[src/rtl/audio_cic_decimator.sv]
// rtl/audio_cic_decimator.sv - N-stage CIC decimator (R = 2**LOG2R, M = 1) with round-half-up and saturation.
module audio_cic_decimator #(
  parameter int IW    = 16,
  parameter int OW    = 16,
  parameter int N     = 3,
  parameter int LOG2R = 3
) (
  input  logic                 clk,
  input  logic                 reset,
  input  logic                 in_en,
  input  logic signed [IW-1:0] in_dat,
  output logic signed [OW-1:0] audio_dat,
  output logic                 out_stb
);

  localparam int GW = IW + N*LOG2R;
  localparam int S  = N*LOG2R;
  localparam int YW = GW - S + 1;
  localparam logic [GW:0]            HALF     = (GW+1)'(1) << (S-1);
  localparam logic signed [YW-1:0]   Y_MAX    = YW'((2**(OW-1)) - 1);
  localparam logic signed [YW-1:0]   Y_MIN    = ~Y_MAX;
  localparam logic [LOG2R-1:0]       CNT_LAST = '1;

  logic [GW-1:0]        integ_q [N];
  logic [GW-1:0]        integ_d [N];
  logic [GW-1:0]        dly_q   [N];
  logic [GW-1:0]        dly_d   [N];
  logic [GW-1:0]        comb    [N+1];
  logic [LOG2R-1:0]     cnt_q, cnt_d;
  logic                 dec_stb_q, dec_stb_d;
  logic                 out_stb_q, out_stb_d;
  logic signed [OW-1:0] audio_q, audio_d;
  logic signed [GW:0]   rnd;
  logic signed [YW-1:0] y;

  // Integrators chain through their new values so all stages advance in one strobe.
  always_comb begin
    integ_d   = integ_q;
    cnt_d     = cnt_q;
    dec_stb_d = 1'b0;
    if (in_en) begin
      integ_d[0] = integ_q[0] + {{(GW-IW){in_dat[IW-1]}}, in_dat};
      for (int k = 1; k < N; k++) begin
        integ_d[k] = integ_q[k] + integ_d[k-1];
      end
      cnt_d     = cnt_q + 1'b1;
      dec_stb_d = (cnt_q == CNT_LAST);
    end
  end

  always_comb begin
    comb[0] = integ_q[N-1];
    for (int j = 1; j <= N; j++) begin
      comb[j] = comb[j-1] - dly_q[j-1];
    end
    dly_d = dly_q;
    if (dec_stb_q) begin
      for (int j = 0; j < N; j++) begin
        dly_d[j] = comb[j];
      end
    end
  end

  // One spare bit keeps the rounding offset from wrapping at positive full scale.
  always_comb begin
    rnd       = $signed({comb[N][GW-1], comb[N]} + HALF);
    y         = YW'(rnd >>> S);
    audio_d   = audio_q;
    out_stb_d = dec_stb_q;
    if (dec_stb_q) begin
      if (y > Y_MAX) begin
        audio_d = Y_MAX[OW-1:0];
      end else if (y < Y_MIN) begin
        audio_d = Y_MIN[OW-1:0];
      end else begin
        audio_d = y[OW-1:0];
      end
    end
  end

  always_ff @(posedge clk) begin
    if (!reset) begin
      for (int k = 0; k < N; k++) begin
        integ_q[k] <= '0;
        dly_q[k]   <= '0;
      end
      cnt_q     <= '0;
      dec_stb_q <= 1'b0;
      out_stb_q <= 1'b0;
      audio_q   <= '0;
    end else begin
      integ_q   <= integ_d;
      dly_q     <= dly_d;
      cnt_q     <= cnt_d;
      dec_stb_q <= dec_stb_d;
      out_stb_q <= out_stb_d;
      audio_q   <= audio_d;
    end
  end

  assign audio_dat = audio_q;
  assign out_stb   = out_stb_q;

endmodule

[config.mk]
export PLATFORM = ihp-sg13g2
export DESIGN_NAME = audio_cic_decimator
export DESIGN_NICKNAME = d
export VERILOG_FILES = /design/src/rtl/audio_cic_decimator.sv
export SDC_FILE = /design/constraint.sdc
export NUM_CORES = 1
export LEC_CHECK = 0
export ABC_AREA = 1
export BUFFER_PORTS_ARGS = -buffer_cell sg13g2_buf_2
export CELL_PAD_IN_SITES_DETAIL_PLACEMENT = 0
export CELL_PAD_IN_SITES_GLOBAL_PLACEMENT = 1
export CORE_MARGIN = 25
export CORE_UTILIZATION = 35
export CTS_CLUSTER_DIAMETER = 40
export CTS_CLUSTER_SIZE = 5
export DETAILED_ROUTE_END_ITERATION = 8
export PLACE_DENSITY_LB_ADDON = 0.1
export SLEW_MARGIN = 20
export SYNTH_ARGS = -nofsm -noshare
export SYNTH_HDL_FRONTEND = slang
export SYNTH_SLANG_ARGS = --single-unit
[constraint.sdc]
create_clock -name clk -period 5.05 [get_ports clk]
set_input_delay 1.01 -clock clk [delete_from_list [all_inputs] [get_ports clk]]
set_output_delay 1.01 -clock clk [all_outputs]
set_load 0.01 [all_outputs]
Word level (Yosys, flattened, before mapping)
Index checks and enable logic that the tools add are counted.

Add/sub/neg operators: 8. Magnitude comparators: 2. Equal/unequal tests: 1. Muxes and demuxes: 2. Reduce and logical (&&, ||, !) cells: 1.

Operator list (count): adder 25 bit (3); subtractor 25 bit (3); two-way mux 16 bit (2); adder 25 x 10 -> 26 bit, second input constant (1); greater-than comparator 17 x 16 -> 1 bit, second input constant (1); < comparator 17 x 16 -> 1 bit, second input constant (1); adder 3 x 1 -> 3 bit, second input constant (1); == test 3 bit, second input constant (1); AND reduction 2 bit (1).

Flip-flop bits (word level): 171. Input port bits: 19. Output and inout port bits: 17. Word-level logic and storage cells: 24.

Logic depth before layout (Yosys ltp)
Gate-level depths: netlist (run 1).

Depth in word-level cells: 7. Mapped depth: 48. Gate-level depth less buffers: 46.

Worst setup path before layout (run 1)
Ideal clock, no wire load.

Kind: input port to flip-flop. From: in in_dat[0]. To: reg integ_q (netlist bit comb[98]). Setup time: 0.124 ns. Data arrival time: 3.811 ns. Data required time: 4.926 ns. Slack: 1.115 ns. Cell stages on the path: 39. Buffers on the path: 2. Path through: nand2_2 o21ai_1 nand2_2 nand3_1 nand3_1 buf_4 nand2_1 nand2_2 nand2_2 nand3_1 nand2_1 nand2_1 nand2_1 nand2_1 nand2_1 nand3_1 buf_4 nand2_1 [3 not listed] nand3_1 nand2_1 nand2_1 o21ai_1 nand2_1 xor2_1 nor2_1 nor2b_1 nand2_1 nand3_1 nand2_2 nand3_1 nand3_1 nand2_1 nand2_2 nand2_1 xnor2_1 a21oi_1.

Word-level cells in the longest chain between the ends: 3.

RTL lines: start, declared (RTL line 11) `input logic signed [IW-1:0] in_dat,`; adder 25 bit (RTL line 42) `integ_d[0] = integ_q[0] + {{(GW-IW){in_dat[IW-1]}}, in_dat};`; adder 25 bit (2 in series) (RTL line 44) `integ_d[k] = integ_q[k] + integ_d[k-1];`; end signal, assigned (RTL line 92) `integ_q <= integ_d;`; end, declared (RTL line 24) `logic [GW-1:0] integ_q [N];`.

No other way between the ends. A chain may end at the register's enable or synchronous reset.

Worst setup path after layout (run 1)
From: reg integ_q (netlist bit comb[76]). To: reg audio_q[1], in the netlist audio_dat[1].

Word-level cells in the longest chain between the ends: 7. Elaborated cells on any way between the ends: 8. Those cells by class: 4 x add/sub; 2 x order compare; 2 x mux.

RTL lines: subtractor 25 bit (*) (3 in series) (RTL line 54) `comb[j] = comb[j-1] - dly_q[j-1];`; adder 25 x 10 -> 26 bit (*) (RTL line 66) `rnd = $signed({comb[N][GW-1], comb[N]} + HALF);`; < comparator 17 x 16 -> 1 bit (RTL line 73) `end else if (y < Y_MIN) begin`; two-way mux 16 bit (RTL line 73); two-way mux 16 bit (*) (RTL line 71) `if (y > Y_MAX) begin`; end signal, assigned (RTL line 97) `audio_q <= audio_d;`; end, declared (RTL line 32) `logic signed [OW-1:0] audio_q, audio_d;`.

Mark *: on every way between the ends. The rest lies on a longest branch, timed or not.

==> reports/qor_table.md, run 1 <==
| Result | Value |
|:---|:---|
| Max-fanout violation count | 1 |
| Count of port buffers added during placement | 35 |
| Total wire length after detailed routing | 40.34 mm |
| Final core occ | 0.3990 |
| Number of optimization iterations in the first detailed-route pass | 4 |
| Maximum ir drop on the vdd rail | 10.46 mV |
| Unrepaired setup endpoints after global routing | false |
| Failing checks | max-fanout violations |
| Post-route setup TNS | 0 ps |
| Proportion of synthesized chip area in sequential cells | 0.3621 |
| Data arrival time at the worst-slack endpoint | 4570 ps |
| Worst Hold Slack | 294.3 ps |
| Number of global-route vias before repair | 11680 |
| Post-CTS setup buffers | 0 |
| Combinational Power Share | 0.470 |
| Cell with the biggest individual delay on the critical path | buf_1 |
| Most common cell after layout, fill and taps aside | nand2_1 |
| Worst path top cell family by delay | simple AND/OR/NAND/NOR gates |
| Initial cell density of the core | 0.3564 |
| Number of instances resized during post-cts repair | 0 |
| Total GRT Usage | 0.05791 |
| Leakage power | 2528 nW |
| Total internal power | 4.153 mW |
| Most used cells in the layout excluding fill and tap cells | nand2_1 (494), o21ai_1 (183), inv_1 (175), dfrbpq_1 (171), tiehi (171) |
| Leading register cell type out of synthesis | dfrbpq_1 |
| Die Span X | 307.1 µm |
| Switching power of the nets | 2.480 mW |
| Number of antenna violations at the first check in global routing | 0 |
| Number of endpoints with negative hold slack in the final report | 0 |
| Detailed placement HPWL | 31.99 mm |
| Hold-fix buffers, CTS | 0 |
| Slew Limit Fails | 0 |
| Core Box Area | 64920 µm² |
| Worst path required time | 5300 ps |
| Max Cap Viol | 0 |
| Sequential share of power | 0.316 |
| Setup crit end kind | flip-flop |
| Wire length per cell | 19.08 µm |
| Final critical delay including setup and external delays | 4313 ps |
| Result of the run | finished with violations |
| Global-route wire length before repair | 66.97 mm |
| Row cnt | 67 |
| Number of buffer and inverter instances along the worst setup path | 1 |
| Clock slew at reported path FFs | 30 ps |
| Synth-to-layout area growth | 11.97% |
| YS warnings | 1 |
| Clock root cell | buf_8 |
| Initial DRC Count | 457 |
| Total number of H-tree levels | 5 |
| CTS sink count | 171 |
| # Taps | 0 |
| Worst slack, placed | 367.0 ps |
| Maximum achievable frequency | 0.2319 GHz |
| Post-route antenna net violation count | 0 |
| Cell area power density | 256.2 nW/µm² |
| Routed via count | 11190 |
| Class of the tightest hold or removal check | reg -> reg |
| Area of the die | 94310 µm² |
| Num CTS Buffers | 49 |
| Tightest Pin Transition | 271.6 ps |
| Peak fanout along the critical path | 8 |
| Delay contributed by the slowest stage of the critical path | 220 ps |
| Fraction of layout instances using a drive strength above 1 | 0.08846 |
| Post-place instance area | 24340 µm² |
| Number of failing setup endpoints in the final timing report | 0 |
| Area of all placed cells without fillers | 25900 µm² |
| Latest clock arrival within the worst-skew pair | 380 ps |
| Net switching fraction of the power | 0.3738 |
| DIE HEIGHT | 307.1 µm |
| TritonCTS clock tree | done |
| Overflow left after global routing | 0 |
| Worst Path Class, Setup | reg -> reg |
| Avg Synthesized Cell Area | 12.28 µm² |
| Clk buf depth | 3 |
| Post-layout net count | 2124 |
| I/O pin count | 36 |
| Netlist area before placement | 23140 µm² |
| Number of diodes added for antenna fixing | 0 |
| Vias per inst | 5.291 |
| Cells after Synth | 1884 |
| Part of the power in the clock network | 0.215 |
| Post-synthesis sequential element count | 171 |
| Final Cycle Share | 0.8541 |
| Final estimated routing congestion in global placement | 0.4626 |
| Slew HR | 0.8917 |
| Maximum number of pins on one net before global-route repair | 17 |
| Clock Skews | 6.646 ps |
| Startpoint type of the worst setup path | flip-flop |
| Post-synthesis cell type count | 30 |
| Post-route DRC | 0 |
| Final worst-path setup slack | 737.0 ps |
[per-stage QoR]
step	total power, mW	std cells
finish	6.636	2114
CTS	6.718	2114
global placement	5.231	2054
global route	7.213	2114
floorplan	4.743	2054
detailed placement	5.255	2054
[cell usage after synthesis (9+ instances only)]
cell type,count,area share
a21oi_1,124,0.049
a21oi_2,11,0.0069
and2_1,11,0.0043
buf_1,88,0.028
dfrbpq_1,171,0.36
inv_1,164,0.039
nand2_1,494,0.15
nand2_2,65,0.031
nand2b_1,76,0.030
nand3_1,139,0.055
nor2_1,130,0.041
nor2_2,9,0.0042
nor2b_1,25,0.0098
o21ai_1,183,0.072
xnor2_1,98,0.061
xor2_1,41,0.026
[flip-flops by register name, indices dropped and copies added (netlist names)]
name and cells:
audio_dat 16, cnt_q 3, comb 25, dec_stb_q 1, dly_q 75, integ_q 50, out_stb 1
[power groups by stage]
stage / sequential [mW] / clock, mW / combinational (mW)
final: 2.09 / 1.42 / 3.12
after global routing: 2.11 / 1.53 / 3.57
after CTS: 2.10 / 1.47 / 3.16
after detailed placement: 2.11 / 0 / 3.14
after global placement: 2.11 / 0 / 3.12
after floorplan: 2.04 / 0 / 2.70
[per-layer routing]
layer   routed length (µm)  up-vias  GRT usage
Metal5                   0        -          0
Metal4                 418        0  0.0002725
Metal3               18160       64    0.09760
Metal2               21760     4757     0.1375
Metal1                   -     6365          -
[worst min-delay path: stages, from the launching register on]
cell      delay [ps]
dfrbpq_1         170
nand2_1           40
o21ai_1           40
[final timing paths]
path            start      endpoint  slack, ps  depth (start not counted)
max          comb[76]  audio_dat[1]        740                         38
min          dly_q[0]      dly_q[0]        290                          2
max reg2reg  comb[76]  audio_dat[1]        740                         38
min reg2reg  dly_q[0]      dly_q[0]        290                          2
[logic make-up (layout without fill, tap and decap cells)]
| logic type | count (synthesis) | count (layout) | share of synthesized area |
|---|---|---|---|
| AND/OR/NAND/NOR | 977 | 977 | 0.3434 |
| AO/OA/AOI/OAI | 326 | 326 | 0.1311 |
| buffers and inverters | 270 | 330 | 0.07584 |
| flip-flops | 171 | 171 | 0.3621 |
| XOR/XNOR | 139 | 139 | 0.08721 |
| other | 1 | 171 | 0.0003137 |
[final cells by class]
cell class	count	area, µm²
Tie cell	171	1241
Fill cell	4270	39010
Timing Repair Buffer	99	782.0
Clock buffer	49	1504
Multi-Input combinational cell	1442	13000
Sequential cell	171	8377
Inverter	171	943.5
Clock inverter	11	59.88
(Power assumes the default switching activity.)
==> run 2: changes to the inputs <==
--- a/config.mk
+++ b/config.mk
@@ -14,6 +14,7 @@
 export CTS_CLUSTER_DIAMETER = 40
 export CTS_CLUSTER_SIZE = 5
 export DETAILED_ROUTE_END_ITERATION = 8
+export MAX_ROUTING_LAYER = Metal4
 export PLACE_DENSITY_LB_ADDON = 0.1
 export SLEW_MARGIN = 20
 export SYNTH_ARGS = -nofsm -noshare
==> reports/qor_table.md, run 2 (same netlist as run 1, synthesis figures left out) <==
| Result | Value |
|:---|:---|
| Total number of H-tree levels | 5 |
| I/O pin count | 36 |
| Number of global-route vias before repair | 11760 |
| Number of diodes added for antenna fixing | 0 |
| Routed Metal4 length | 331 µm |
| CTS sink count | 171 |
| Detailed placement HPWL | 31.99 mm |
| Post-route setup TNS | 0 ps |
| Register name with the most flops | dly_q |
| Final core occ | 0.3990 |
| Maximum number of pins on one net before global-route repair | 17 |
| Post-CTS setup buffers | 0 |
| Clock root cell | buf_8 |
| Unrepaired setup endpoints after global routing | false |
| Peak fanout along the critical path | 8 |
| Post-route antenna net violation count | 0 |
| Worst Hold Slack | 291.1 ps |
| Storage element area | 8377 µm² |
| Number of optimization iterations in the first detailed-route pass | 4 |
| Number of instances resized during post-cts repair | 0 |
| Start point of the worst min-delay path | dly_q[0] |
| Cell area power density | 256.2 nW/µm² |
| Result of the run | finished with violations |
| Area of the die | 94310 µm² |
| Initial cell density of the core | 0.3564 |
| Row cnt | 67 |
| Clock slew at reported path FFs | 30 ps |
| Maximum achievable frequency | 0.2321 GHz |
| Data arrival time at the worst-slack endpoint | 4560 ps |
| Post-route DRC | 0 |
| # Taps | 0 |
| Core Box Area | 64920 µm² |
| Latest clock arrival within the worst-skew pair | 380 ps |
| Multi-input gate area | 13000 µm² |
| Setup crit end kind | flip-flop |
| TritonCTS clock tree | done |
| Max FFs per register | 75 |
| Number of failing setup endpoints in the final timing report | 0 |
| Worst Setup SP | comb[76] |
| Number of endpoints with negative hold slack in the final report | 0 |
| Tightest Pin Transition | 272.4 ps |
| Global-route wire length before repair | 67.05 mm |
| Cell with the biggest individual delay on the critical path | buf_1 |
| Total wire length after detailed routing | 40.37 mm |
| Most used cells in the layout excluding fill and tap cells | nand2_1 (494), o21ai_1 (183), inv_1 (175), dfrbpq_1 (171), tiehi (171) |
| Total routed wire length on the Metal2 layer | 21.87 mm |
| Num CTS Buffers | 49 |
| Clk buf depth | 3 |
| Worst path required time | 5300 ps |
| Number of antenna violations at the first check in global routing | 0 |
| DIE HEIGHT | 307.1 µm |
| Routed via count | 11190 |
| Synth-to-layout area growth | 11.97% |
| Fraction of layout instances using a drive strength above 1 | 0.08846 |
| Hold-fix buffers, CTS | 0 |
| Max Cap Viol | 0 |
| Count of port buffers added during placement | 35 |
| Post-layout net count | 2124 |
| Max-fanout violation count | 1 |
| Startpoint type of the worst setup path | flip-flop |
| Worst slack, placed | 367.0 ps |
| Clock Skews | 7.007 ps |
| Source of the worst register-to-register timing path | comb[76] |
| Final Cycle Share | 0.8531 |
| Slew Limit Fails | 0 |
| Maximum ir drop on the vdd rail | 10.50 mV |
| Wire length per cell | 19.10 µm |
| Vias per inst | 5.291 |
| Delay contributed by the slowest stage of the critical path | 230 ps |
| Total GRT Usage | 0.07999 |
| Worst Path Class, Setup | reg -> reg |
| Overflow left after global routing | 0 |
| Die Span X | 307.1 µm |
| Count of fill cells added during filler insertion | 4270 |
| Leakage power | 2528 nW |
| Flop-to-flop setup slack | 740 ps |
| Slew HR | 0.8914 |
| Most common cell after layout, fill and taps aside | nand2_1 |
| Metal3 wire length | 18.17 mm |
| Initial DRC Count | 458 |
| Final critical delay including setup and external delays | 4308 ps |
| Failing checks | max-fanout violations |
| Class of the tightest hold or removal check | reg -> reg |
| Final estimated routing congestion in global placement | 0.5661 |
| Final worst-path setup slack | 741.7 ps |
| Power consumption | 6.637 mW |
-- run 2: cell counts in the layout (fill, tap and decap cells not counted) --
Identical to the previous run, type by type.
-- run 2: cell type report --
cell class              instances  area share
multi-input cells            1442      0.5017
tie cells                     171     0.04791
clock inverters                11    0.002311
repair buffers                 99     0.03019
flip-flops and latches        171      0.3234
inverters                     171     0.03642
clock buffers                  49     0.05807
-- run 2: final timing paths --
kind,cells after the start,endpoint
setup / recovery,38,audio_dat[1]
hold / removal,2,dly_q[0]
setup reg to reg,38,audio_dat[1]
hold reg to reg,2,dly_q[0]
-- run 2: through the flow --
stage,std cells,cell area (µm²)
floorplan,2054,24370
global placement,2054,24340
detailed placement,2054,24340
CTS,2114,25900
global route,2114,25900
finish,2114,25900
-- run 2: worst max-delay path: cells and delay by family, from the launching register on --
kind                   cells  cell delay [ps]
AND/OR/NAND/NOR           29             2560
flip-flops                 1              210
buffers and inverters      1              230
XOR/XNOR                   5              860
AO/OA/AOI/OAI              3              300
-- run 2: metal layers --
layer   global-route usage  vias up  share of wire
Metal1                   -     6362              -
Metal2              0.1377     4761           0.54
Metal3             0.09745       62           0.45
Metal4           0.0002725        0         0.0082
Metal5                   -        -              0
-- run 2: power breakdown --
group | internal (mW) | switching (mW) | total, mW
logic | 1.21 | 1.91 | 3.12
clock network | 0.947 | 0.476 | 1.43
registers | 2.00 | 0.0947 | 2.09
total | 4.15 | 2.48 | 6.64
==> run 3: changes to the inputs <==
--- a/config.mk
+++ b/config.mk
@@ -15,7 +15,7 @@
 export CTS_CLUSTER_SIZE = 5
 export DETAILED_ROUTE_END_ITERATION = 8
 export MAX_ROUTING_LAYER = Metal4
-export PLACE_DENSITY_LB_ADDON = 0.1
+export PLACE_DENSITY = 0.65
 export SLEW_MARGIN = 20
 export SYNTH_ARGS = -nofsm -noshare
 export SYNTH_HDL_FRONTEND = slang
==> reports/qor_table.md, run 3 (same netlist as run 1, synthesis figures left out) <==
| Result | Value |
|:---|:---|
| Max-fanout violation count | 1 |
| Latest clock arrival within the worst-skew pair | 380 ps |
| Count of port buffers added during placement | 35 |
| Clock slew at reported path FFs | 30 ps |
| Final Cycle Share | 0.8456 |
| Setup crit end kind | flip-flop |
| Cell type with the highest occurrence count on the critical path | nand2_2 |
| Part of the power in the clock network | 0.216 |
| Post-CTS setup buffers | 0 |
| Num CTS Buffers | 49 |
| Unrepaired setup endpoints after global routing | false |
| Global-route wire length before repair | 66.22 mm |
| Total GRT Usage | 0.07888 |
| Sequential share of power | 0.317 |
| # Taps | 0 |
| Total number of H-tree levels | 5 |
| Register name with the most flops | dly_q |
| Worst Hold Slack | 290.5 ps |
| Synth-to-layout area growth | 11.94% |
| DIE HEIGHT | 307.1 µm |
| Detailed placement HPWL | 31.75 mm |
| Max Cap Viol | 0 |
| Die Span X | 307.1 µm |
| Slew Limit Fails | 0 |
| Net switching fraction of the power | 0.3718 |
| Number of antenna violations at the first check in global routing | 0 |
| Most common cell after layout, fill and taps aside | nand2_1 |
| Post-route DRC | 0 |
| Hold-fix buffers, CTS | 0 |
| Most used cells in the layout excluding fill and tap cells | nand2_1 (494), o21ai_1 (183), inv_1 (175), dfrbpq_1 (171), tiehi (171) |
| Number of optimization iterations in the first detailed-route pass | 4 |
| Failing checks | max-fanout violations |
| Fraction of layout instances using a drive strength above 1 | 0.08850 |
| Worst Path Class, Setup | reg -> reg |
| Cell with the biggest individual delay on the critical path | buf_1 |
| Overflow left after global routing | 0 |
| Vias per inst | 5.280 |
| Number of global-route vias before repair | 11530 |
| Max FFs per register | 75 |
| Post-layout net count | 2123 |
| Cell area power density | 255.4 nW/µm² |
| Number of instances resized during post-cts repair | 0 |
| CTS sink count | 171 |
| Post-route setup TNS | 0 ps |
| Maximum number of pins on one net before global-route repair | 17 |
| Peak fanout along the critical path | 8 |
| Total wire length after detailed routing | 40.11 mm |
| Count of fill cells added during filler insertion | 4262 |
| Number of failing setup endpoints in the final timing report | 0 |
| Result of the run | finished with violations |
| Core Box Area | 64920 µm² |
| Startpoint type of the worst setup path | flip-flop |
| TritonCTS clock tree | done |
| Delay contributed by the slowest stage of the critical path | 220 ps |
| Initial DRC Count | 386 |
| Data arrival time at the worst-slack endpoint | 4530 ps |
| Final critical delay including setup and external delays | 4270 ps |
| Area of the die | 94310 µm² |
| Number of diodes added for antenna fixing | 0 |
| Row cnt | 67 |
| Class of the tightest hold or removal check | reg -> reg |
| Tightest Pin Transition | 356.9 ps |
| Worst path required time | 5310 ps |
| Clock root cell | buf_8 |
| Final estimated routing congestion in global placement | 0.5638 |
| Switching power of the nets | 2.459 mW |
| Maximum ir drop on the vdd rail | 22.07 mV |
| Slew HR | 0.8577 |
| Combinational Power Share | 0.467 |
| Maximum achievable frequency | 0.2342 GHz |
| Clock Skews | 11.65 ps |
| Number of endpoints with negative hold slack in the final report | 0 |
| Leakage power | 2531 nW |
| Routed via count | 11160 |
| Clk buf depth | 3 |
| Initial cell density of the core | 0.3564 |
| Wire length per cell | 18.98 µm |
| I/O pin count | 36 |
| Post-route antenna net violation count | 0 |
| Total internal power | 4.153 mW |
[run 3: area by class of cell]
cell class / instances / area [µm²] / share of cell area
Inverter: 171 / 943.5 / 0.03643
Sequential cell: 171 / 8377 / 0.3235
Multi-Input combinational cell: 1442 / 13000 / 0.5019
Clock buffer: 49 / 1504 / 0.05808
Timing Repair Buffer: 98 / 774.7 / 0.02992
Clock inverter: 11 / 59.88 / 0.002312
Tie cell: 171 / 1241 / 0.04792
[run 3: stage by stage]
stage                     worst slack, ps  area (µm²)  power, mW  instances    util
final                               779.6       25900      6.615       2113  0.3989
after global routing                182.1       25900      7.178       2113  0.3989
after CTS                           654.8       25900      6.706       2113  0.3989
after detailed placement            396.3       24330      5.244       2053  0.3748
after global placement              467.2       24330      5.209       2053  0.3748
after floorplan                      1115       24370      4.743       2054       -
[run 3: worst max-delay path: cells and delay by family, from the launching register on]
| kind | cells | cell delay (ps) |
|---|---|---|
| simple gates | 31 | 3000 |
| xor+xnor | 3 | 490 |
| buf+inv | 1 | 220 |
| flops | 1 | 200 |
| compound gates | 2 | 200 |
[run 3: metal layers]
metal | part of all wire | track usage | routed length, µm
Metal2 | 0.55 | 0.1355 | 22150
Metal3 | 0.44 | 0.09641 | 17720
Metal4 | 0.0060 | 0.00009082 | 241
Metal5 | 0 | - | 0
[run 3: final timing paths]
path / start / end / slack, ps / cells after the start
worst min-delay path: audio_dat[15] / audio_dat[15] / 290 / 2
worst min register to register: audio_dat[15] / audio_dat[15] / 290 / 2
worst max register to register: dly_q[51] / audio_dat[0] / 780 / 37
worst max-delay path: dly_q[51] / audio_dat[0] / 780 / 37
[run 3: power by group through the flow]
stage	combinational (mW)	sequential (mW)	clock (mW)
floorplan	2.70	2.04	0
global placement	3.10	2.11	0
CTS	3.15	2.10	1.46
global route	3.54	2.11	1.53
finish	3.09	2.09	1.43
detailed placement	3.13	2.11	0
